Note: the PDK is modified. The flow below ran on IHP SG13G2 with a modified .lib file, in which the cells' delays, pin capacitances and power were randomly rescaled. The results are therefore not those of the original IHP SG13G2. The other PDK files (.lef, .gds, wire RC) are unchanged.

--- src/rtl/pattern_pkg.sv ---
// Shared types and defaults for the 101 pattern transmitter/detector pair.
package pattern_pkg;

  localparam int unsigned DEF_WIDTH = 3;
  localparam int unsigned DEF_GAP   = 1;
  localparam int unsigned DEF_CNT_W = 8;

  typedef enum logic [1:0] {
    TX_IDLE  = 2'd0,
    TX_SHIFT = 2'd1,
    TX_GAP   = 2'd2
  } tx_state_t;

  // Bits needed to hold values 0..max_val (never less than one bit).
  function automatic int unsigned cnt_width(input int unsigned max_val);
    return (max_val < 2) ? 1 : $clog2(max_val + 1);
  endfunction

endpackage

--- src/rtl/tx_down_counter.sv ---
// Loadable down-counter that saturates at zero and exposes a registered zero flag.
module tx_down_counter #(
  parameter int unsigned W = 8
) (
  input  logic         clk,
  input  logic         rst_n,
  input  logic         i_load,
  input  logic [W-1:0] i_load_val,
  input  logic         i_dec,
  output logic         o_zero
);

  logic [W-1:0] r_cnt;
  logic         r_zero;

  // Load takes priority over decrement; the flag tracks the value being written.
  always_ff @(posedge clk or negedge rst_n) begin
    if (!rst_n) begin
      r_cnt  <= '0;
      r_zero <= 1'b1;
    end else if (i_load) begin
      r_cnt  <= i_load_val;
      r_zero <= (i_load_val == '0);
    end else if (i_dec && !r_zero) begin
      r_cnt  <= r_cnt - W'(1);
      r_zero <= (r_cnt == W'(1));
    end
  end

  assign o_zero = r_zero;

endmodule

--- src/rtl/serial_pattern_tx.sv ---
// Serial pattern transmitter: sends a latched WIDTH-bit word MSB-first,
// repeated a programmable number of times with an optional idle gap.
module serial_pattern_tx
  import pattern_pkg::*;
#(
  parameter int unsigned WIDTH = DEF_WIDTH,
  parameter int unsigned CNT_W = DEF_CNT_W,
  parameter int unsigned GAP   = DEF_GAP
) (
  input  logic             clk,
  input  logic             rst_n,
  input  logic [WIDTH-1:0] pat_data,
  input  logic [CNT_W-1:0] pat_reps,
  input  logic             pat_valid,
  output logic             pat_ready,
  input  logic             abort,
  output logic             x_out,
  output logic             x_valid,
  output logic             busy,
  output logic             done
);

  localparam int unsigned IDX_W   = cnt_width(WIDTH - 1);
  localparam int unsigned GAP_W   = cnt_width((GAP > 0) ? GAP - 1 : 0);
  localparam bit          HAS_GAP = (GAP > 0);
  localparam logic [IDX_W-1:0] IDX_LOAD = IDX_W'(WIDTH - 1);
  localparam logic [GAP_W-1:0] GAP_LOAD = HAS_GAP ? GAP_W'(GAP - 1) : '0;

  tx_state_t        r_state;
  logic [WIDTH-1:0] r_pat;
  logic [WIDTH-1:0] r_shift;
  logic             r_x_out;
  logic             r_x_valid;
  logic             r_done;

  logic             w_accept;
  logic             w_shift_go;
  logic             w_gap_go;
  logic             w_idx_zero;
  logic             w_gap_zero;
  logic             w_rep_zero;
  logic             w_word_end;
  logic             w_more_reps;
  logic             w_rep_start;
  logic             w_idx_load;
  logic             w_idx_dec;
  logic             w_gap_load;
  logic             w_gap_dec;
  logic             w_rep_load;
  logic             w_rep_dec;
  logic [CNT_W-1:0] w_rep_load_val;

  // Counter control decoded from the current state; abort freezes all counters.
  assign w_accept       = (r_state == TX_IDLE) && pat_valid && !abort;
  assign w_shift_go     = (r_state == TX_SHIFT) && !abort;
  assign w_gap_go       = (r_state == TX_GAP) && !abort;
  assign w_word_end     = w_shift_go && w_idx_zero;
  assign w_more_reps    = !w_rep_zero;
  assign w_rep_start    = (w_word_end && w_more_reps && !HAS_GAP) || (w_gap_go && w_gap_zero);
  assign w_idx_load     = w_accept || w_rep_start;
  assign w_idx_dec      = w_shift_go && !w_idx_zero;
  assign w_gap_load     = w_word_end && w_more_reps && HAS_GAP;
  assign w_gap_dec      = w_gap_go && !w_gap_zero;
  assign w_rep_load     = w_accept;
  assign w_rep_dec      = w_word_end && w_more_reps;
  // Repetition counter holds the repetitions still to come after the current one.
  assign w_rep_load_val = (pat_reps == '0) ? '0 : pat_reps - CNT_W'(1);

  tx_down_counter #(.W(IDX_W)) u_idx_cnt (
    .clk        (clk),
    .rst_n      (rst_n),
    .i_load     (w_idx_load),
    .i_load_val (IDX_LOAD),
    .i_dec      (w_idx_dec),
    .o_zero     (w_idx_zero)
  );

  tx_down_counter #(.W(GAP_W)) u_gap_cnt (
    .clk        (clk),
    .rst_n      (rst_n),
    .i_load     (w_gap_load),
    .i_load_val (GAP_LOAD),
    .i_dec      (w_gap_dec),
    .o_zero     (w_gap_zero)
  );

  tx_down_counter #(.W(CNT_W)) u_rep_cnt (
    .clk        (clk),
    .rst_n      (rst_n),
    .i_load     (w_rep_load),
    .i_load_val (w_rep_load_val),
    .i_dec      (w_rep_dec),
    .o_zero     (w_rep_zero)
  );

  // State machine with the shift register and registered serial outputs.
  always_ff @(posedge clk or negedge rst_n) begin
    if (!rst_n) begin
      r_state   <= TX_IDLE;
      r_pat     <= '0;
      r_shift   <= '0;
      r_x_out   <= 1'b0;
      r_x_valid <= 1'b0;
      r_done    <= 1'b0;
    end else begin
      r_done <= 1'b0;
      case (r_state)
        TX_IDLE: begin
          r_x_out   <= 1'b0;
          r_x_valid <= 1'b0;
          if (w_accept) begin
            r_pat     <= pat_data;
            r_shift   <= {pat_data[WIDTH-2:0], 1'b0};
            r_x_out   <= pat_data[WIDTH-1];
            r_x_valid <= 1'b1;
            r_state   <= TX_SHIFT;
          end
        end
        TX_SHIFT: begin
          if (abort) begin
            r_x_out   <= 1'b0;
            r_x_valid <= 1'b0;
            r_state   <= TX_IDLE;
          end else if (!w_idx_zero) begin
            r_x_out   <= r_shift[WIDTH-1];
            r_shift   <= {r_shift[WIDTH-2:0], 1'b0};
            r_x_valid <= 1'b1;
          end else if (w_more_reps) begin
            if (HAS_GAP) begin
              r_x_out   <= 1'b0;
              r_x_valid <= 1'b0;
              r_state   <= TX_GAP;
            end else begin
              r_x_out   <= r_pat[WIDTH-1];
              r_shift   <= {r_pat[WIDTH-2:0], 1'b0};
              r_x_valid <= 1'b1;
            end
          end else begin
            r_x_out   <= 1'b0;
            r_x_valid <= 1'b0;
            r_done    <= 1'b1;
            r_state   <= TX_IDLE;
          end
        end
        TX_GAP: begin
          if (abort) begin
            r_x_out   <= 1'b0;
            r_x_valid <= 1'b0;
            r_state   <= TX_IDLE;
          end else if (w_gap_zero) begin
            r_x_out   <= r_pat[WIDTH-1];
            r_shift   <= {r_pat[WIDTH-2:0], 1'b0};
            r_x_valid <= 1'b1;
            r_state   <= TX_SHIFT;
          end else begin
            r_x_out   <= 1'b0;
            r_x_valid <= 1'b0;
          end
        end
        default: begin
          r_x_out   <= 1'b0;
          r_x_valid <= 1'b0;
          r_state   <= TX_IDLE;
        end
      endcase
    end
  end

  assign x_out     = r_x_out;
  assign x_valid   = r_x_valid;
  assign done      = r_done;
  assign pat_ready = (r_state == TX_IDLE);
  assign busy      = (r_state != TX_IDLE);

endmodule

--- config.mk ---
export PLATFORM = ihp-sg13g2
export DESIGN_NAME = serial_pattern_tx
export DESIGN_NICKNAME = d
export VERILOG_FILES = /design/src/rtl/pattern_pkg.sv /design/src/rtl/tx_down_counter.sv /design/src/rtl/serial_pattern_tx.sv
export SDC_FILE = /design/constraint.sdc
export NUM_CORES = 1
export LEC_CHECK = 0
export ABC_CLOCK_PERIOD_IN_PS = 1100
export BUFFER_PORTS_ARGS = -buffer_cell sg13g2_buf_4
export CAP_MARGIN = 15
export CORE_MARGIN = 18
export CORE_UTILIZATION = 42
export DETAILED_ROUTE_END_ITERATION = 7
export GPL_TIMING_DRIVEN = 0
export HOLD_SLACK_MARGIN = 0.08
export LIB_FILES = /design/modified/sg13g2_stdcell_typ_1p20V_25C.lib
export SKIP_CTS_REPAIR_TIMING = 1
export SYNTH_ARGS = -nofsm -noshare
export SYNTH_HDL_FRONTEND = slang
export SYNTH_SLANG_ARGS = --single-unit
--- constraint.sdc ---
create_clock -name clk -period 1.1 [get_ports clk]
set_input_delay 0.165 -clock clk [delete_from_list [all_inputs] [get_ports clk]]
set_output_delay 0.165 -clock clk [all_outputs]
set_load 0.01 [all_outputs]
--- ihp-sg13g2_excerpts/config.mk ---
# Some lines of ihp-sg13g2/config.mk
# A value set with ?= is a default, which the design's own settings replace.
export DONT_USE_CELLS += \
sg13g2_lgcp_1 \
sg13g2_sighold \
sg13g2_slgcp_1 \
sg13g2_dfrbp_2
export MIN_ROUTING_LAYER    ?= Metal2
export MAX_ROUTING_LAYER    ?= Metal5
--- ihp-sg13g2_excerpts/tech.lef ---
# Some lines of ihp-sg13g2/lef/sg13g2_tech.lef
LAYER Metal2
  TYPE ROUTING ;
  DIRECTION VERTICAL ;
  PITCH 0.48 ;
  WIDTH 0.20 ;
END Metal2
LAYER Metal3
  TYPE ROUTING ;
  DIRECTION HORIZONTAL ;
  PITCH 0.42 ;
  WIDTH 0.20 ;
END Metal3
LAYER Metal4
  TYPE ROUTING ;
  DIRECTION VERTICAL ;
  PITCH 0.48 ;
  WIDTH 0.20 ;
END Metal4
LAYER Metal5
  TYPE ROUTING ;
  DIRECTION HORIZONTAL ;
  PITCH 0.42 ;
  WIDTH 0.20 ;
END Metal5
# Some lines of ihp-sg13g2/lef/sg13g2_stdcell.lef
SITE CoreSite
  CLASS CORE ;
  SIZE 0.48 BY 3.78 ;
END CoreSite
--- ihp-sg13g2_excerpts/setRC.tcl ---
# Some lines of ihp-sg13g2/setRC.tcl
# Resistance in kohm and capacitance in pF, per um of wire. Final timing uses extracted values instead.
set_layer_rc -layer Metal2 -resistance 2.53519E-03 -capacitance 1.69121E-04
set_layer_rc -layer Metal3 -resistance 1.54329E-03 -capacitance 1.82832E-04
set_layer_rc -layer Metal4 -resistance 6.31424E-04 -capacitance 1.66454E-04
set_layer_rc -layer Metal5 -resistance 6.84051E-04 -capacitance 8.57431E-05
set_wire_rc -signal -resistance 2.07259E-03 -capacitance 1.73072E-04
set_wire_rc -clock -resistance 2.48603E-03 -capacitance 1.44812E-04
--- ihp-sg13g2_excerpts/modified/cells.lib ---
/* modified .lib: these are not the original PDK's values */
/* An excerpt, not the whole library; the values are the modified ones that the flow read. It holds,
   for a selection of cell families, the type with the most total area after synthesis of the first
   run. It also covers part of the worst setup path after synthesis of the first run. Delay tables
   are given for some arcs of that path, cut to the rows and columns near its slews and loads. Of an
   arc's conditions, only those that set its delay on the path are kept. Further tables are
   examples, with their first few index points only. Everything else is left out. */
/* /design/modified/sg13g2_stdcell_typ_1p20V_25C.lib (modified) */
library (sg13g2_stdcell_typ_1p20V_25C) {
  delay_model : table_lookup;
  capacitive_load_unit (1,pf);
  leakage_power_unit : "1pW";
  time_unit : "1ns";
  voltage_unit : "1V";
  input_threshold_pct_fall : 50;
  input_threshold_pct_rise : 50;
  nom_voltage : 1.2;
  output_threshold_pct_fall : 50;
  output_threshold_pct_rise : 50;
  slew_lower_threshold_pct_fall : 20;
  slew_lower_threshold_pct_rise : 20;
  slew_upper_threshold_pct_fall : 80;
  slew_upper_threshold_pct_rise : 80;
  power_lut_template (POWER_7x7ds1) {
    variable_1 : input_transition_time;
    variable_2 : total_output_net_capacitance;
  }
  lu_table_template (TIMING_DELAY_7x7ds1) {
    variable_1 : input_net_transition;
    variable_2 : total_output_net_capacitance;
  }
  power_lut_template (passive_POWER_7x1ds1) {
    variable_1 : input_transition_time;
  }
  cell (sg13g2_a221oi_1) {
    area : 14.5152;
    cell_leakage_power : 102.606;
    pin (Y) {
      direction : "output";
      function : "!((A1*A2)+(B1*B2)+C1)";
      timing () {
        related_pin : "B1";
        timing_sense : negative_unate;
        timing_type : combinational;
        when : "(A1 * !A2 * B2 * !C1)";
        cell_fall (TIMING_DELAY_7x7ds1) {
          index_1 ("0.0186, 0.0966");
          index_2 ("0.001, 0.0234");
          values ( \
            "0.0306181, 0.0941638", \
            "0.0517476, 0.122521" \
          );
        }
      }
    }
    pin (A1) {
      direction : "input";
      capacitance : 0.00222491;
    }
    pin (A2) {
      direction : "input";
      capacitance : 0.00225185;
    }
    pin (B1) {
      direction : "input";
      capacitance : 0.0021934;
    }
    pin (B2) {
      direction : "input";
      capacitance : 0.00226544;
    }
    pin (C1) {
      direction : "input";
      capacitance : 0.00214193;
    }
  }
  cell (sg13g2_and4_1) {
    area : 14.5152;
    cell_leakage_power : 100.26;
    pin (X) {
      direction : "output";
      function : "(A*B*C*D)";
      timing () {
        related_pin : "B";
        timing_sense : positive_unate;
        timing_type : combinational;
        cell_rise (TIMING_DELAY_7x7ds1) {
          index_1 ("0.0966, 0.174");
          index_2 ("0.001, 0.0234, 0.039");
          values ( \
            "0.0895162, 0.137111, 0.16301", \
            "0.102919, 0.151346, 0.177352" \
          );
        }
      }
    }
    pin (A) {
      direction : "input";
      capacitance : 0.00244086;
    }
    pin (B) {
      direction : "input";
      capacitance : 0.00257066;
    }
    pin (C) {
      direction : "input";
      capacitance : 0.00256593;
    }
    pin (D) {
      direction : "input";
      capacitance : 0.00257412;
    }
  }
  cell (sg13g2_buf_8) {
    area : 23.5872;
    cell_leakage_power : 353.272;
    pin (X) {
      direction : "output";
      function : "A";
      timing () {
        related_pin : "A";
        timing_sense : positive_unate;
        timing_type : combinational;
        cell_rise (TIMING_DELAY_7x7ds1) {
          index_1 ("0.0186, 0.0966");
          index_2 ("0.001, 0.1872");
          values ( \
            "0.0558704, 0.128711", \
            "0.0936785, 0.167695" \
          );
        }
      }
    }
    pin (A) {
      direction : "input";
      capacitance : 0.00882275;
    }
  }
  cell (sg13g2_dfrbpq_1) {
    area : 48.9888;
    cell_leakage_power : 418.623;
    pin (Q) {
      direction : "output";
      function : "IQ";
      timing () {
        related_pin : "CLK";
        timing_sense : non_unate;
        timing_type : rising_edge;
        cell_rise (TIMING_DELAY_7x7ds1) {
          index_1 ("0.0186, 0.0966, 0.174");
          index_2 ("0.001, 0.0234, 0.039");
          values ( \
            "0.126613, 0.17946, 0.214546", \
            "0.157045, 0.210359, 0.245539", \
            "0.177837, 0.231053, 0.266224" \
          );
        }
      }
    }
    pin (CLK) {
      direction : "input";
      capacitance : 0.00227114;
      internal_power () {
        rise_power (passive_POWER_7x1ds1) {
          index_1 ("0.0186, 0.0966");
          values ( \
            "0.0128143, 0.0123662" \
          );
        }
      }
    }
    pin (D) {
      direction : "input";
      capacitance : 0.00116409;
    }
    pin (RESET_B) {
      direction : "input";
      capacitance : 0.00417106;
    }
    ff (IQ,IQN) {
      clear : "RESET_B'";
      clocked_on : "CLK";
      next_state : "D";
    }
  }
  cell (sg13g2_inv_1) {
    area : 5.4432;
    cell_leakage_power : 47.8824;
    pin (Y) {
      direction : "output";
      function : "!(A)";
      timing () {
        related_pin : "A";
        timing_sense : negative_unate;
        timing_type : combinational;
        cell_rise (TIMING_DELAY_7x7ds1) {
          index_1 ("0.0186, 0.0966, 0.174");
          index_2 ("0.001, 0.0234, 0.039");
          values ( \
            "0.0135727, 0.056032, 0.0845704", \
            "0.02629, 0.0840701, 0.113746", \
            "0.0326431, 0.10628, 0.139416" \
          );
        }
      }
    }
    pin (A) {
      direction : "input";
      capacitance : 0.00194987;
    }
  }
  cell (sg13g2_mux2_1) {
    area : 18.144;
    cell_leakage_power : 172.437;
    pin (X) {
      direction : "output";
      function : "(!S*A0)+(S*A1)";
      timing () {
        related_pin : "A0";
        timing_sense : positive_unate;
        timing_type : combinational;
        cell_rise (TIMING_DELAY_7x7ds1) {
          index_1 ("0.0186, 0.0966, 0.174");
          index_2 ("0.001, 0.0234");
          values ( \
            "0.0575442, 0.108982", \
            "0.0834113, 0.135091", \
            "0.101014, 0.153344" \
          );
        }
      }
      internal_power () {
        related_pin : "S";
        rise_power (POWER_7x7ds1) {
          index_1 ("0.0186, 0.0966");
          index_2 ("0.001, 0.0234, 0.039");
          values ( \
            "0.0120721, 0.0125783, 0.0126149", \
            "0.0119506, 0.0124312, 0.0125088" \
          );
        }
      }
    }
    pin (A0) {
      direction : "input";
      capacitance : 0.00278055;
    }
    pin (A1) {
      direction : "input";
      capacitance : 0.00288461;
    }
    pin (S) {
      direction : "input";
      capacitance : 0.00505031;
    }
  }
  cell (sg13g2_nand3_1) {
    area : 9.072;
    cell_leakage_power : 78.4663;
    pin (Y) {
      direction : "output";
      function : "!(A*B*C)";
      timing () {
        related_pin : "A";
        timing_sense : negative_unate;
        timing_type : combinational;
        cell_rise (TIMING_DELAY_7x7ds1) {
          index_1 ("0.0186, 0.0966, 0.174");
          index_2 ("0.001, 0.0234, 0.039");
          values ( \
            "0.017933, 0.062571, 0.0928382", \
            "0.0345059, 0.0926576, 0.123898", \
            "0.0427297, 0.116566, 0.151406" \
          );
        }
      }
    }
    pin (A) {
      direction : "input";
      capacitance : 0.00241901;
    }
    pin (B) {
      direction : "input";
      capacitance : 0.00252797;
    }
    pin (C) {
      direction : "input";
      capacitance : 0.0025025;
    }
  }
  cell (sg13g2_nor2_1) {
    area : 7.2576;
    cell_leakage_power : 68.8265;
    pin (Y) {
      direction : "output";
      function : "!(A+B)";
    }
    pin (A) {
      direction : "input";
      capacitance : 0.00240214;
    }
    pin (B) {
      direction : "input";
      capacitance : 0.00230606;
    }
  }
  cell (sg13g2_nor2b_2) {
    area : 12.7008;
    pin (Y) {
      direction : "output";
      function : "!(A+!B_N)";
      timing () {
        related_pin : "B_N";
        timing_sense : positive_unate;
        timing_type : combinational;
        cell_rise (TIMING_DELAY_7x7ds1) {
          index_1 ("0.0186, 0.0966, 0.174");
          index_2 ("0.001, 0.0468, 0.078");
          values ( \
            "0.080914, 0.220401, 0.312893", \
            "0.120082, 0.259691, 0.352476", \
            "0.146085, 0.286511, 0.37926" \
          );
        }
      }
    }
    pin (A) {
      direction : "input";
      capacitance : 0.0044806;
    }
    pin (B_N) {
      direction : "input";
      capacitance : 0.00211757;
    }
  }
  cell (sg13g2_o21ai_1) {
    area : 9.072;
    cell_leakage_power : 134.238;
    pin (Y) {
      direction : "output";
      function : "!((A1+A2)*B1)";
      timing () {
        related_pin : "A1";
        timing_sense : negative_unate;
        timing_type : combinational;
        cell_rise (TIMING_DELAY_7x7ds1) {
          index_1 ("0.0186, 0.0966");
          index_2 ("0.001, 0.0234, 0.039");
          values ( \
            "0.0554784, 0.18561, 0.274717", \
            "0.0791391, 0.212507, 0.301848" \
          );
        }
      }
      internal_power () {
        related_pin : "B1";
        rise_power (POWER_7x7ds1) {
          index_1 ("0.0186, 0.0966");
          index_2 ("0.001, 0.0234, 0.039");
          values ( \
            "0.0024166, 0.00314943, 0.00313855", \
            "0.00219775, 0.00281263, 0.00286824" \
          );
        }
      }
    }
    pin (A1) {
      direction : "input";
      capacitance : 0.0032704;
    }
    pin (A2) {
      direction : "input";
      capacitance : 0.00324038;
    }
    pin (B1) {
      direction : "input";
      capacitance : 0.00311334;
    }
  }
  cell (sg13g2_or3_1) {
    area : 12.7008;
    cell_leakage_power : 62.1807;
    pin (X) {
      direction : "output";
      function : "(A+B+C)";
      timing () {
        related_pin : "A";
        timing_sense : positive_unate;
        timing_type : combinational;
        cell_fall (TIMING_DELAY_7x7ds1) {
          index_1 ("0.0186, 0.0966");
          index_2 ("0.001, 0.0234, 0.039");
          values ( \
            "0.0784494, 0.122666, 0.145011", \
            "0.0943841, 0.138692, 0.161248" \
          );
        }
      }
    }
    pin (A) {
      direction : "input";
      capacitance : 0.00181596;
    }
    pin (B) {
      direction : "input";
      capacitance : 0.00176934;
    }
    pin (C) {
      direction : "input";
      capacitance : 0.00168216;
    }
  }
  cell (sg13g2_xnor2_1) {
    area : 14.5152;
    cell_leakage_power : 107.122;
    pin (Y) {
      direction : "output";
      function : "!(A^B)";
      timing () {
        related_pin : "A";
        timing_sense : non_unate;
        timing_type : combinational;
        cell_rise (TIMING_DELAY_7x7ds1) {
          index_1 ("0.0186, 0.0966");
          index_2 ("0.001, 0.0234");
          values ( \
            "0.0467806, 0.160317", \
            "0.0704665, 0.187981" \
          );
        }
      }
    }
    pin (A) {
      direction : "input";
      capacitance : 0.00505961;
    }
    pin (B) {
      direction : "input";
      capacitance : 0.00457948;
    }
  }
}
# results with the modified .lib
## After elaboration in Yosys (flattened, before gate mapping)

Index checks and enable logic that the tools add are counted.

| operators by class | value |
|---|---|
| muxes and demuxes | 42 |
| equal/unequal tests | 11 |
| reduce and logical (&&, ||, !) cells | 28 |
| $add $sub $neg | 4 |

Operators by type and width:

| kind | number |
|---|---|
| $mux 8 | 3 |
| $mux 1 | 22 |
| $logic_not 8->1 | 2 |
| $mux 2 | 8 |
| $sub 8x1->8 const B | 2 |
| $mux 3 | 5 |
| $logic_and 1x1->1 | 12 |
| $pmux 3 s3 | 1 |
| $eq 8x1->1 const B | 1 |
| $reduce_bool 2->1 | 4 |
| $ne 2x2->1 const B | 3 |
| $ne 3x2->1 const B | 2 |
| $pmux 1 s3 | 2 |
| $pmux 2 s3 | 1 |
| $reduce_and 6->1 | 1 |
| $eq 2x1->1 const B | 2 |
| $logic_not 1->1 | 4 |
| $ne 2x1->1 const B | 2 |
| $reduce_and 3->1 | 1 |
| $reduce_bool 3->1 | 1 |
| $eq 2x2->1 const B | 1 |
| $logic_not 2->1 | 1 |
| $reduce_and 2->1 | 1 |
| $sub 2x1->2 const B | 1 |
| 2 further kinds | 2 |

| storage, ports and cells | value |
|---|---|
| input port bits | 15 |
| logic and storage cells | 97 |
| register bits after elaboration | 25 |
| output and inout port bits | 5 |

## Logic depth before layout (Yosys ltp)

Gate-level depths: netlist of the first run.

| logic depth | value |
|---|---|
| word-level depth | 7 |
| depth in mapped cells | 6 |
| mapped depth without buffers | 4 |

## By module

From an unflattened synthesis of the first run, not the netlist that was laid out.

| second synthesis, totals | value |
|---|---|
| cell total of the unflattened synthesis | 156 |
| area, all modules | 2512.9 um^2 |

Modules (own cells, without submodules):

| module | instances | sequential area each (um^2) | cells an instance | area each (um^2) |
|---|---|---|---|---|
| serial_pattern_tx | 1 | 489.9 | 76 | 1153.9 |
| tx_down_counter at u_rep_cnt | 1 | 440.9 | 55 | 923.5 |
| tx_down_counter at u_idx_cnt | 1 | 147.0 | 16 | 268.5 |
| tx_down_counter at u_gap_cnt | 1 | 98.0 | 9 | 166.9 |

## Worst setup path after synthesis of the first run

No wires, ideal clock.

| timing | value |
|---|---|
| path kind | register to register |
| start | reg r_state[0] |
| end | reg u_rep_cnt.r_cnt[5] |
| arrival | 660 ps |
| data required time | 1006 ps |
| clock period less this slack | 755 ps |
| stages on the path, launching flop included | 7 |
| setup slack | 345 ps |
| path buffers | 2 |
| path through | dfrbpq_1 > buf_8 > nor2b_2 > and4_1 > buf_8 > a221oi_1 > or3_1 |

| between the ends | value |
|---|---|
| word-level cells in the longest chain between the ends | 6 |
| elaborated cells between the ends (all ways) | 10 |

RTL lines:

| item | RTL line | text |
|---|---|---|
| from (decl) | serial_pattern_tx.sv:29 | `tx_state_t r_state;` |
| from (signal assigned) | serial_pattern_tx.sv:99 | `r_state <= TX_IDLE;` |
| from (signal assigned) | serial_pattern_tx.sv:116 | `r_state <= TX_SHIFT;` |
| from (signal assigned) | serial_pattern_tx.sv:123 | `r_state <= TX_IDLE;` |
| $eq 2x1->1 | serial_pattern_tx.sv:55 | `assign w_shift_go = (r_state == TX_SHIFT) && !abort;` |
| $logic_and 1x1->1 | serial_pattern_tx.sv:55 |  |
| $logic_and 1x1->1 | serial_pattern_tx.sv:57 | `assign w_word_end = w_shift_go && w_idx_zero;` |
| $logic_and 1x1->1 | serial_pattern_tx.sv:65 | `assign w_rep_dec = w_word_end && w_more_reps;` |
| $logic_and 1x1->1 | tx_down_counter.sv:24 | `end else if (i_dec && !r_zero) begin` |
| $reduce_bool 2->1 (no line) | -- |  |
| to (signal assigned) | tx_down_counter.sv:22 | `r_cnt <= i_load_val;` |
| to (signal assigned) | tx_down_counter.sv:25 | `r_cnt <= r_cnt - W'(1);` |
| to (decl) | tx_down_counter.sv:13 | `logic [W-1:0] r_cnt;` |

Parallel ways exist; a longest one is shown, timed or not.
A chain may end at the register's enable or synchronous reset.

## Worst setup path in the final report of the first run

| timing | value |
|---|---|
| start | reg r_state[0] |
| end | reg u_rep_cnt.r_cnt[4] |

Same word-level chain as after synthesis.

## The excerpt's cells in the synthesized netlist of the first run

Cells by type:

| cell type | number | area of all instances (um^2) |
|---|---|---|
| dfrbpq_1 | 24 | 1175.7 |
| mux2_1 | 6 | 108.9 |
| o21ai_1 | 12 | 108.9 |
| nand3_1 | 11 | 99.8 |
| nor2_1 | 10 | 72.6 |
| inv_1 | 12 | 65.3 |
| or3_1 | 5 | 63.5 |
| a221oi_1 | 4 | 58.1 |
| buf_8 | 2 | 47.2 |
| and4_1 | 3 | 43.5 |
| xnor2_1 | 3 | 43.5 |
| nor2b_2 | 1 | 12.7 |
| types not in the excerpt (17) | 60 | 609.6 |
| all cells | 153 | 2509.3 |

## Worst setup path after synthesis of the first run, arc by arc

No wires, ideal clock.

| launch | value |
|---|---|
| path kind | register to register |
| clock arrival at the launching flip-flop | 0.0000 ns |

Arc by arc:

| cell type | arc | edge in and out | input slew (ns) | fanout | load capacitance (pF) | arc delay (ns) | output arrival (ns) |
|---|---|---|---|---|---|---|---|
| dfrbpq_1 | CLK to Q | rise to rise | 0.0000 | 1 | 0.0090 | 0.1381 | 0.1381 |
| buf_8 | A to X | rise to rise | 0.0387 | 8 | 0.0279 | 0.0762 | 0.2143 |
| nor2b_2 | B_N to Y | rise to rise | 0.0282 | 8 | 0.0209 | 0.1464 | 0.3607 |
| and4_1 | B to X | rise to rise | 0.1065 | 1 | 0.0090 | 0.1082 | 0.4689 |
| buf_8 | A to X | rise to rise | 0.0356 | 8 | 0.0193 | 0.0713 | 0.5402 |
| a221oi_1 | B1 to Y | rise to fall | 0.0240 | 1 | 0.0018 | 0.0344 | 0.5746 |
| or3_1 | A to X | fall to fall | 0.0536 | 1 | 0.0012 | 0.0859 | 0.6605 |

| end of the path | value |
|---|---|
| arrival | 0.6605 ns |
| data required time | 1.0055 ns |
| setup slack | 0.3450 ns |

# results with the modified .lib
==> summary.md, run 1 <==
| Metric | Value |
|---|---|
| Clk pwr share | roughly 15% |
| Core box area | 5810 um2 |
| Total grt overflow | 0 |
| TAP cells | 0 |
| Residual DRC | 0 |
| Power share of the combinational group | 18.6% |
| Synth Register Bits | 24 |
| Critical path buffers and inverters | 4 |
| CTS tree | built |
| Wirelength per Cell | 25.1 um |
| Routability cong. | between 0.4 and 0.5 |
| Final HPWL DP | about 3700 um |
| Min Hold Slack | roughly 120 ps |
| Hold Vio Cnt, Final | 0 |
| Layout area overhead | 16.3% |
| Post-Route Skew | 3.26 ps |
| Metal2 usage | 14.2% |
| Setup violators final | 0 |
| Synth warn | 1 |
| Cts bufs inserted | 5 |
| Top post-synthesis cells by area | dfrbpq_1 (47%), mux2_1 (4.3%), o21ai_1 (4.3%), nand3_1 (4.0%), nand4_1 (3.5%) |
| Cells along the critical path | buf_8 > nor2_2 > buf_2 > and2_1 > buf_2 > buf_1 > nor2_1 > a221oi_1 |
| Synth Instances | between 150 and 200 |
| Crit path kind | register to register |
| RSZ-0062 raised after global routing | no |
| Hold Path Class | input pin to register |
| NetSw | 0.449 mW |
| Die area | 12,800 um2 |
| Switching share of power | between 10% and 20% |
| Dominant cell type by area after synthesis | dfrbpq_1 |
| Final Max Slew Viols | 0 |
| Most common cell on crit path | buf_2 |
| Fill count | 344 |
| Number of diodes | 0 |
| Tmin final | 977 ps |
| DRT iter0 DRCs | 60 |
| Share of layout cells above drive strength 1 | between 10% and 20% |
| Worst-path clk slew | about 40 ps |
| Power Dens Cells | 912 nW/um2 |
| First-pass GRT wire length | approximately 7800 um |
| Syn nets | 168 |
| CTS Sinks | 24 |
| Vias in the first global route | around 1,300 |
| Max Freq | ~1000 MHz |
| Critical Path Max Stage Delay | 160 ps |
| Slew headroom | 88.0% |
| CP required | 1190 ps |
| Final antenna-violating net count | 0 |
| Max-fanout violation count | 0 |
| GR Layer Usage Metal4 | 0% |
| Max clock buf depth | 2 |
| # IOs | 20 |
| Largest delay contributor family on the critical path | buffers and inverters |
| Metal3 Track Usage GR | 8.40% |
| Final #Nets | 202 |
| Tcrit/Tclk final | ~89% |
| Worst setup SP type | register |
| Initial cell density of the core | 43.2% |
| # rows | 20 |
| Initial antenna violation count | 0 |
| Largest net degree at the start of global routing | 9 |
| Most frequent cells in the layout | buf_4 (24), dfrbpq_1 (24), inv_1 (12), o21ai_1 (12), nand3_1 (11) |
| Max VDD drop | 5500 uV |
| Worst Setup End Kind | register |
| Multi-input logic area | between 1000 and 1500 um2 |
| Synthesized area | approximately 2500 um2 |
| Internal power | 2.21 mW |
| Die W | 113 um |
| Worst-margin pin slew | 301 ps |
| Vias/cell | 6.56 |
| Yosys cell types | 29 |
| H-tree levels | 2 |
| Max-cap violations | 0 |
| 1st-pass router iterations | 4 |
| Clock latency on the worst-skew pair | around 190 ps |
| Setup TNS | 0 ps |
| GR peak layer | Metal2 |
| Worst Path Max Fanout | 8 |
| Buffers added on ports | 19 |
| Seq pwr share | 66.7% |
| Die Y | 113 um |
| Crit path max-delay cell type | buf_1 |
| LEAKAGE | 134 nW |
| Reg area | between 1000 and 1500 um2 |
| CP Data Arrival Time | 1070 ps |
| GRT Overall Usage | 5.47% |
| Status | completed |
| Yosys top cell area share | ~47% |
| Via count | 1,213 |
| Syn_area_per_cell | about 16 um2 |
| Sequential area share after synthesis | 46.9% |
| Total wire length | 4650 um |
| Root Buffer | buf_4 |
sequential cells by signal, indices dropped and copies added (netlist names):
name,count
r_shift,2
u_idx_cnt.r_cnt,2
r_pat,3
u_rep_cnt.o_zero,1
u_gap_cnt.o_zero,1
u_gap_cnt.r_cnt,1
done,1
x_valid,1
x_out,1
r_state,2
u_rep_cnt.r_cnt,8
u_idx_cnt.o_zero,1
cell families after synthesis:
| kind of cell | after synthesis | share of synthesized area, % |
|---|---|---|
| simple gates | 77 | 30.6 |
| compound gates | 25 | 10.6 |
| flops | 24 | 46.9 |
| buf+inv | 18 | 5.93 |
| mux | 6 | 4.34 |
| xor+xnor | 3 | 1.74 |
final cells by class:
class | instances | share of cell area [%]
buffer | 6 | 2.86
multi-input combinational | 111 | 40.6
inverter | 12 | 2.24
sequential | 24 | 40.3
timing repair buffer | 27 | 11.5
clock buffer | 5 | 2.49
Yosys cell counts:
master,n
buf_8,2
nand3_1,11
buf_2,4
and4_1,3
dfrbpq_1,24
nor4_1,5
nor3_1,5
a21o_1,4
mux2_1,6
and3_1,3
nand3b_1,2
or3_1,5
nand2_2,1
xnor2_1,3
or2_1,1
nand2_1,7
a221oi_1,4
nor2b_2,1
nand2b_1,4
a22oi_1,1
or4_1,3
nand4_1,8
a21oi_1,4
nor2b_1,5
and2_1,2
o21ai_1,12
nor2_2,1
inv_1,12
nor2_1,10
path summary, 6_finish.rpt:
path                       cells after the start  slack, ps        startpoint                  to
setup / recovery                               8        120        r_state[0]  u_rep_cnt.r_cnt[4]
setup reg to reg                               8        120        r_state[0]  u_rep_cnt.r_cnt[4]
max in group asynchronous                      3        580             rst_n          r_shift[2]
min in group asynchronous                      2        260             rst_n  u_rep_cnt.r_cnt[5]
hold reg to reg                                1        220  u_gap_cnt.o_zero    u_gap_cnt.o_zero
hold / removal                                 3        120       pat_data[2]            r_pat[2]
per-layer routing:
layer	part of all wire, %	vias up	wire, um
Metal1	-	639	-
Metal2	52	548	2400
Metal3	45	26	2070
Metal4	3.9	0	181
Metal5	0	-	0
worst reg2reg max path, stage by stage (launching register included):
cell and delay [ps]:
dfrbpq_1 150, buf_8 80, nor2_2 70, buf_2 140, and2_1 60, buf_2 70
buf_1 160, nor2_1 60, a221oi_1 80
per-stage QoR:
step / cell area, um2 / setup WS [ps] / total power [mW] / util (%) / instances
after floorplan: 2510 / 345 / 2.09 / - / 153
after global placement: 2790 / 147 / 2.25 / 48.0 / 172
after detailed placement: 2840 / 33.4 / 2.28 / 49.0 / 180
after CTS: 2920 / 61.0 / 2.67 / 50.2 / 185
after global routing: 2920 / 5.45 / 2.78 / 50.2 / 185
final: 2920 / 123 / 2.66 / 50.2 / 185
power by group through the flow:
stage                     clock, mW  sequential (mW)  combinational [mW]
after global routing          0.429             1.80               0.550
after detailed placement          0             1.79               0.490
after floorplan                   0             1.76               0.327
after global placement            0             1.78               0.464
final                         0.393             1.77               0.494
after CTS                     0.400             1.78               0.494
(Power assumes the default switching activity.)
==> inputs of run 2 (changes only) <==
- ABC_AREA: unset -> 1
- SLEW_MARGIN: unset -> 20
# results with the modified .lib
==> run 2 against run 1 <==
  * Register-to-register slack is essentially flat
  * Combinational power increased by 35%
  * Non-clock buffer count shrank 5
  * Wire length decreased by 4.7%
  * Cell count rose by 16%
  * Total power is 15% higher
  * Critical endpoint is now u_rep_cnt.o_zero
==> summary.md, run 2 <==
| Metric | Value |
|---|---|
| Status | completed |
| Synth Instances | 185 |
| Flop2flop setup slack | 130 ps |
| Tcrit/Tclk final | approximately nine tenths |
| Syn_area_per_cell | 13.5 um2 |
| Most instantiated cells after synthesis | inv_1 (36), nand2_1 (36), dfrbpq_1 (24) |
| Cells on Worst Hold Path | 3 |
| Final #Nets | approximately 230 |
| Initial antenna violation count | 0 |
| Dominant cell type by area after synthesis | dfrbpq_1 |
| RSZ-0062 raised after global routing | no |
| CTS tree | built |
| Critical path buffers and inverters | 4 |
| Fill count | 355 |
| GRT Overall Usage | 5.28% |
| Seq pwr share | approximately two thirds |
| Routability cong. | 0.491 |
| Largest Register | u_rep_cnt.r_cnt |
| Total grt overflow | 0 |
| CTS Sinks | 24 |
| Number of diodes | 0 |
| Pre-CTS setup slack | 73.4 ps |
| Synth Register Bits | 24 |
| CP required | 1200 ps |
| Max Freq | around 1000 MHz |
| Main flop type after synthesis | dfrbpq_1 |
| 1st-pass router iterations | 4 |
| # IOs | 20 |
| Wirelength per Cell | ~21 um |
| Synthesized area | 2500 um2 |
| Yosys top cell area share | between 40% and 50% |
| Worst reg-to-reg path cell count | 11 |
| Layout area overhead | 15.7% |
| Max clock buf depth | 2 |
| Worst Setup End Kind | register |
| Min-delay src | pat_data[0] |
| Sequential area share after synthesis | about 47% |
| Setup violators final | 0 |
| Reg2Reg Launch Point | r_state[1] |
| TAP cells | 0 |
| Worst-margin pin slew | about 240 ps |
| Largest net degree at the start of global routing | 9 |
| Cts bufs inserted | 5 |
| # rows | 20 |
| Post-Route Skew | 6.00 ps |
| Top post-synthesis cells by area | dfrbpq_1 (47%), nand2_1 (10%), o21ai_1 (8.0%), inv_1 (7.8%), nand3_1 (7.3%) |
| Vias in the first global route | 1,267 |
| Total wire length | 4430 um |
| Yosys cell types | 23 |
| Crit path kind | register to register |
| Fin worst setup slack | 132 ps |
| Final core utilization | 49.8% |
| Power Dens Cells | 1050 nW/um2 |
| First-pass GRT wire length | approximately 7400 um |
| Die W | roughly 110 um |
| Post-Layout Cell Count | 215 |
| LEAKAGE | 135 nW |
| Crit path max-delay cell type | dfrbpq_1 |
| Synth warn | 1 |
| DRT iter0 DRCs | ~120 |
| Setup TNS | 0 ps |
| Hold Vio Cnt, Final | 0 |
| Worst Path Max Fanout | 8 |
| Root Buffer | buf_4 |
| Core box area | 5810 um2 |
| Critical Path Max Stage Delay | 160 ps |
| Max-cap violations | 0 |
| Cells along the critical path | nor2_1 > nand3_1 > inv_1 > buf_2 > buf_2 > nor2_1 > nand4_1 > nand2_1 > inv_4 > nand2_2 > nand2_2 |
| Initial cell density of the core | 43.1% |
| Top flop regs | u_rep_cnt.r_cnt x8, r_pat x3 |
| Largest delay contributor family on the critical path | simple AND/OR/NAND/NOR gates |
| Max VDD drop | 13,300 uV |
| Hold Path End | r_pat[0] |
| Clock latency on the worst-skew pair | 190 ps |
| Power share of the combinational group | ~22% |
| H-tree levels | 2 |
| CP Data Arrival Time | 1070 ps |
| Die area | around 13,000 um2 |
| Syn nets | 200 |
| Final antenna-violating net count | 0 |
| Via count | 1,249 |
| Slew headroom | 90.5% |
| Worst setup SP type | register |
| Vias/cell | 5.81 |
| Residual DRC | 0 |
| Max-fanout violation count | 0 |
| Max FFs per register | 8 |
| Die Y | 113 um |
| Dpl cells | 210 |
| Most frequent cells in the layout | inv_1 (36), nand2_1 (36), buf_4 (25) |
| Hold Path Class | input pin to register |
| Internal power | 2.45 mW |
| Min Hold Slack | around 110 ps |
| Worst-path clk slew | approximately 40 ps |
| NetSw | 0.606 mW |
| Clk pwr share | between 10% and 20% |
| Switching share of power | between 10% and 20% |
| Buffers added on ports | 19 |
| Tmin final | 968 ps |
| Final Max Slew Viols | 0 |
| Share of layout cells above drive strength 1 | 19.1% |
| Crit Reg-Reg Endpoint | u_rep_cnt.o_zero |
| Final HPWL DP | 3470 um |
-- run 2: cell types whose count changed in the layout (fill, tap and decap cells not counted), sizes merged, moves of 4 or more --
cell   previous run  this run
buf              38        33
inv              12        40
mux2              6         2
nand2             8        42
nand3            11        20
nor2b             6         0
nor3              5         1
nor4              5         1
o21ai            12        22
or3               5         0
-- run 2: metrics by stage --
stage,power (mW),area (um2)
after floorplan,2.42,2500
after global placement,2.63,2780
after detailed placement,2.67,2820
after CTS,3.06,2890
after global routing,3.21,2890
final,3.05,2890
-- run 2: worst max path at each step --
stage	start	end	slack [ps]	depth (start not counted)
3_5_place_dp	abort	u_rep_cnt.o_zero	70	12
2_1_floorplan	pat_reps[0]	u_rep_cnt.o_zero	300	11
4_1_cts	r_state[1]	u_rep_cnt.o_zero	60	11
5_1_grt	r_state[1]	u_rep_cnt.o_zero	40	11
6_report	r_state[1]	u_rep_cnt.o_zero	130	11
3_3_place_gp	abort	u_rep_cnt.r_cnt[5]	170	11
-- run 2: cell type report --
| class | count | area [um2] | area share, % |
|---|---|---|---|
| buffer | 3 | 32.7 | 1.13 |
| clock buffer | 5 | 72.6 | 2.51 |
| inverter | 40 | 229 | 7.90 |
| multi-input combinational | 118 | 1060 | 36.7 |
| sequential | 24 | 1180 | 40.6 |
| timing repair buffer | 25 | 321 | 11.1 |
-- run 2: layer usage --
metal | routed length [um] | up-vias | GRT usage, % | share of wire, %
Metal2 | 2290 | 547 | 13.7 | 52
Metal5 | 0 | - | 0 | 0
Metal1 | - | 668 | - | -
Metal4 | 162 | 0 | 0.304 | 3.7
Metal3 | 1970 | 34 | 7.85 | 45
-- run 2: tightest hold or removal path: cells and delay by family --
kind,cells,cell delay [ps]
buf+inv,1,60
compound gates,1,30
simple gates,1,20
-- run 2: power by group through the flow --
stage / sequential (mW) / combinational (mW) / clock (mW)
after CTS: 1.99 / 0.669 / 0.404
after global routing: 2.02 / 0.751 / 0.441
after global placement: 2.00 / 0.630 / 0
after detailed placement: 2.01 / 0.662 / 0
after floorplan: 1.97 / 0.449 / 0
final: 1.99 / 0.667 / 0.397
-- run 2: logic make-up after synthesis --
group | count (synthesis) | synth area share [%]
muxes | 2 | 1.45
xor gates and xnor gates | 2 | 1.16
buffers and inverters | 43 | 10.4
AOI/OAI and AO/OA | 30 | 11.4
DFF | 24 | 47.0
and+or+nand+nor | 84 | 28.5
==> inputs of run 3 (changes only) <==
- MAX_ROUTING_LAYER: unset -> Metal4
- REMOVE_ABC_BUFFERS: unset -> 1
- SETUP_SLACK_MARGIN: unset -> 0.15
# results with the modified .lib
==> run 3 against run 2 <==
  * Design area increased by 3.1%
  * Register-to-register slack improved by 70 ps
  * Die area unchanged
  * Wire length increased by 0.70%
  * Clock skew decreased by 2.6 ps
  * Critical path type unchanged
  * Largest cell class unchanged
==> summary.md, run 3 (synthesized netlist as in run 2, its figures left out) <==
| Metric | Value |
|---|---|
| Status | completed |
| Residual DRC | 0 |
| Number of diodes | 0 |
| Fill count | approximately 350 |
| Final Max Slew Viols | 0 |
| Vias/cell | 5.70 |
| Top flop regs | u_rep_cnt.r_cnt x8, r_pat x3 |
| Final antenna-violating net count | 0 |
| Largest Register | u_rep_cnt.r_cnt |
| Tcrit/Tclk final | 81.3% |
| Worst Setup End Kind | register |
| Vias in the first global route | 1,296 |
| Worst-path clk slew | 40 ps |
| DRT iter0 DRCs | 81 |
| Die Y | 113 um |
| Final #Nets | 239 |
| Largest net degree at the start of global routing | 9 |
| Clock latency on the worst-skew pair | approximately 190 ps |
| 1st-pass router iterations | 4 |
| H-tree levels | 2 |
| Max VDD drop | 4430 uV |
| Multi-input logic area | 1070 um2 |
| Post-Route Skew | 3.37 ps |
| Layout area overhead | 19.4% |
| Buffers added on ports | 19 |
| Most frequent cells in the layout | inv_1 (36), nand2_1 (35), buf_4 (25) |
| Worst Path Max Fanout | 8 |
| Root Buffer | buf_4 |
| Tmin final | approximately 890 ps |
| Pre-CTS setup slack | -81.0 ps |
| # IOs | 20 |
| GRT Overall Usage | between 7 and 8% |
| Crit path kind | register to register |
| Max-fanout violation count | 0 |
| Fin worst setup slack | 206 ps |
| First-pass GRT wire length | 7410 um |
| Total grt overflow | 0 |
| CP required | 1190 ps |
| # rows | 20 |
| Worst setup SP type | register |
| Initial cell density of the core | 43.1% |
| Hold Vio Cnt, Final | 0 |
| Setup TNS | 0 ps |
| Cts bufs inserted | 5 |
| CTS tree | built |
| Reg area | 1180 um2 |
| Power Dens Cells | 1030 nW/um2 |
| Max Freq | 1120 MHz |
| Total power | 3.08 mW |
| Wirelength per Cell | 20.1 um |
| Flop2flop setup slack | 210 ps |
| Max clock buf depth | 2 |
| Slew headroom | 91.3% |
| Core box area | 5810 um2 |
| Total wire length | between 4000 and 5000 um |
| Max FFs per register | 8 |
| Initial antenna violation count | 0 |
| Share of layout cells above drive strength 1 | 19.8% |
| Routability cong. | 0.606 |
| CTS Sinks | 24 |
| Worst-margin pin slew | 217 ps |
| Hold Path Class | input pin to register |
| RSZ-0062 raised after global routing | yes |
| Die area | 12,800 um2 |
| Die W | roughly 110 um |
| Max-cap violations | 0 |
| TAP cells | 0 |
| Via count | 1,266 |
| Commonest non-fill, non-tap cell in the layout | inv_1 |
| LEAKAGE | 132 nW |
| Final HPWL DP | 3580 um |
| CP Data Arrival Time | 990 ps |
| Setup violators final | 0 |
-- run 3: final cells by class --
type	instances	share of cell area, %
sequential	24	39.4
multi-input combinational	118	36.0
timing repair buffer	35	14.5
inverter	40	7.66
clock buffer	5	2.43
-- run 3: per-layer routing --
metal | GRT usage (%) | vias to the layer above | wire length, um
Metal1 | - | 686 | -
Metal3 | 7.31 | 17 | 1780
Metal2 | 14.2 | 563 | 2570
Metal5 | - | - | 0
Metal4 | 0.190 | 0 | 111
-- run 3: worst paths after layout --
| path | depth (start not counted) | from | end |
|---|---|---|---|
| setup reg to reg | 10 | r_state[0] | u_rep_cnt.r_cnt[5] |
| hold reg to reg | 1 | u_rep_cnt.o_zero | done |
| hold / removal | 3 | pat_data[0] | r_pat[0] |
| setup / recovery | 10 | r_state[0] | u_rep_cnt.r_cnt[5] |
| min in group asynchronous | 2 | rst_n | u_gap_cnt.o_zero |
| max in group asynchronous | 3 | rst_n | u_rep_cnt.r_cnt[7] |
-- run 3: where the power goes --
part | internal (mW) | switching [mW]
registers | 1.87 | 0.114
logic | 0.376 | 0.330
clock network | 0.226 | 0.161
total | 2.48 | 0.605
-- run 3: worst max-delay path: stages, from the launching register on --
cell      delay (ps)
dfrbpq_1         160
nor2_2            60
nand3_1          100
buf_8            110
inv_1             50
buf_8             90
nor2_2            50
inv_2             50
nand3_1           50
o21ai_1           40
a21oi_1           30
-- run 3: metrics by stage --
stage	std cells	utilization (%)	instance area, um2	hold WS [ps]
CTS	214	49.5	2870	115
global route	222	51.4	2980	115
finish	222	51.4	2980	118
floorplan	182	-	2470	199
global placement	201	47.3	2740	215
detailed placement	209	48.3	2800	212
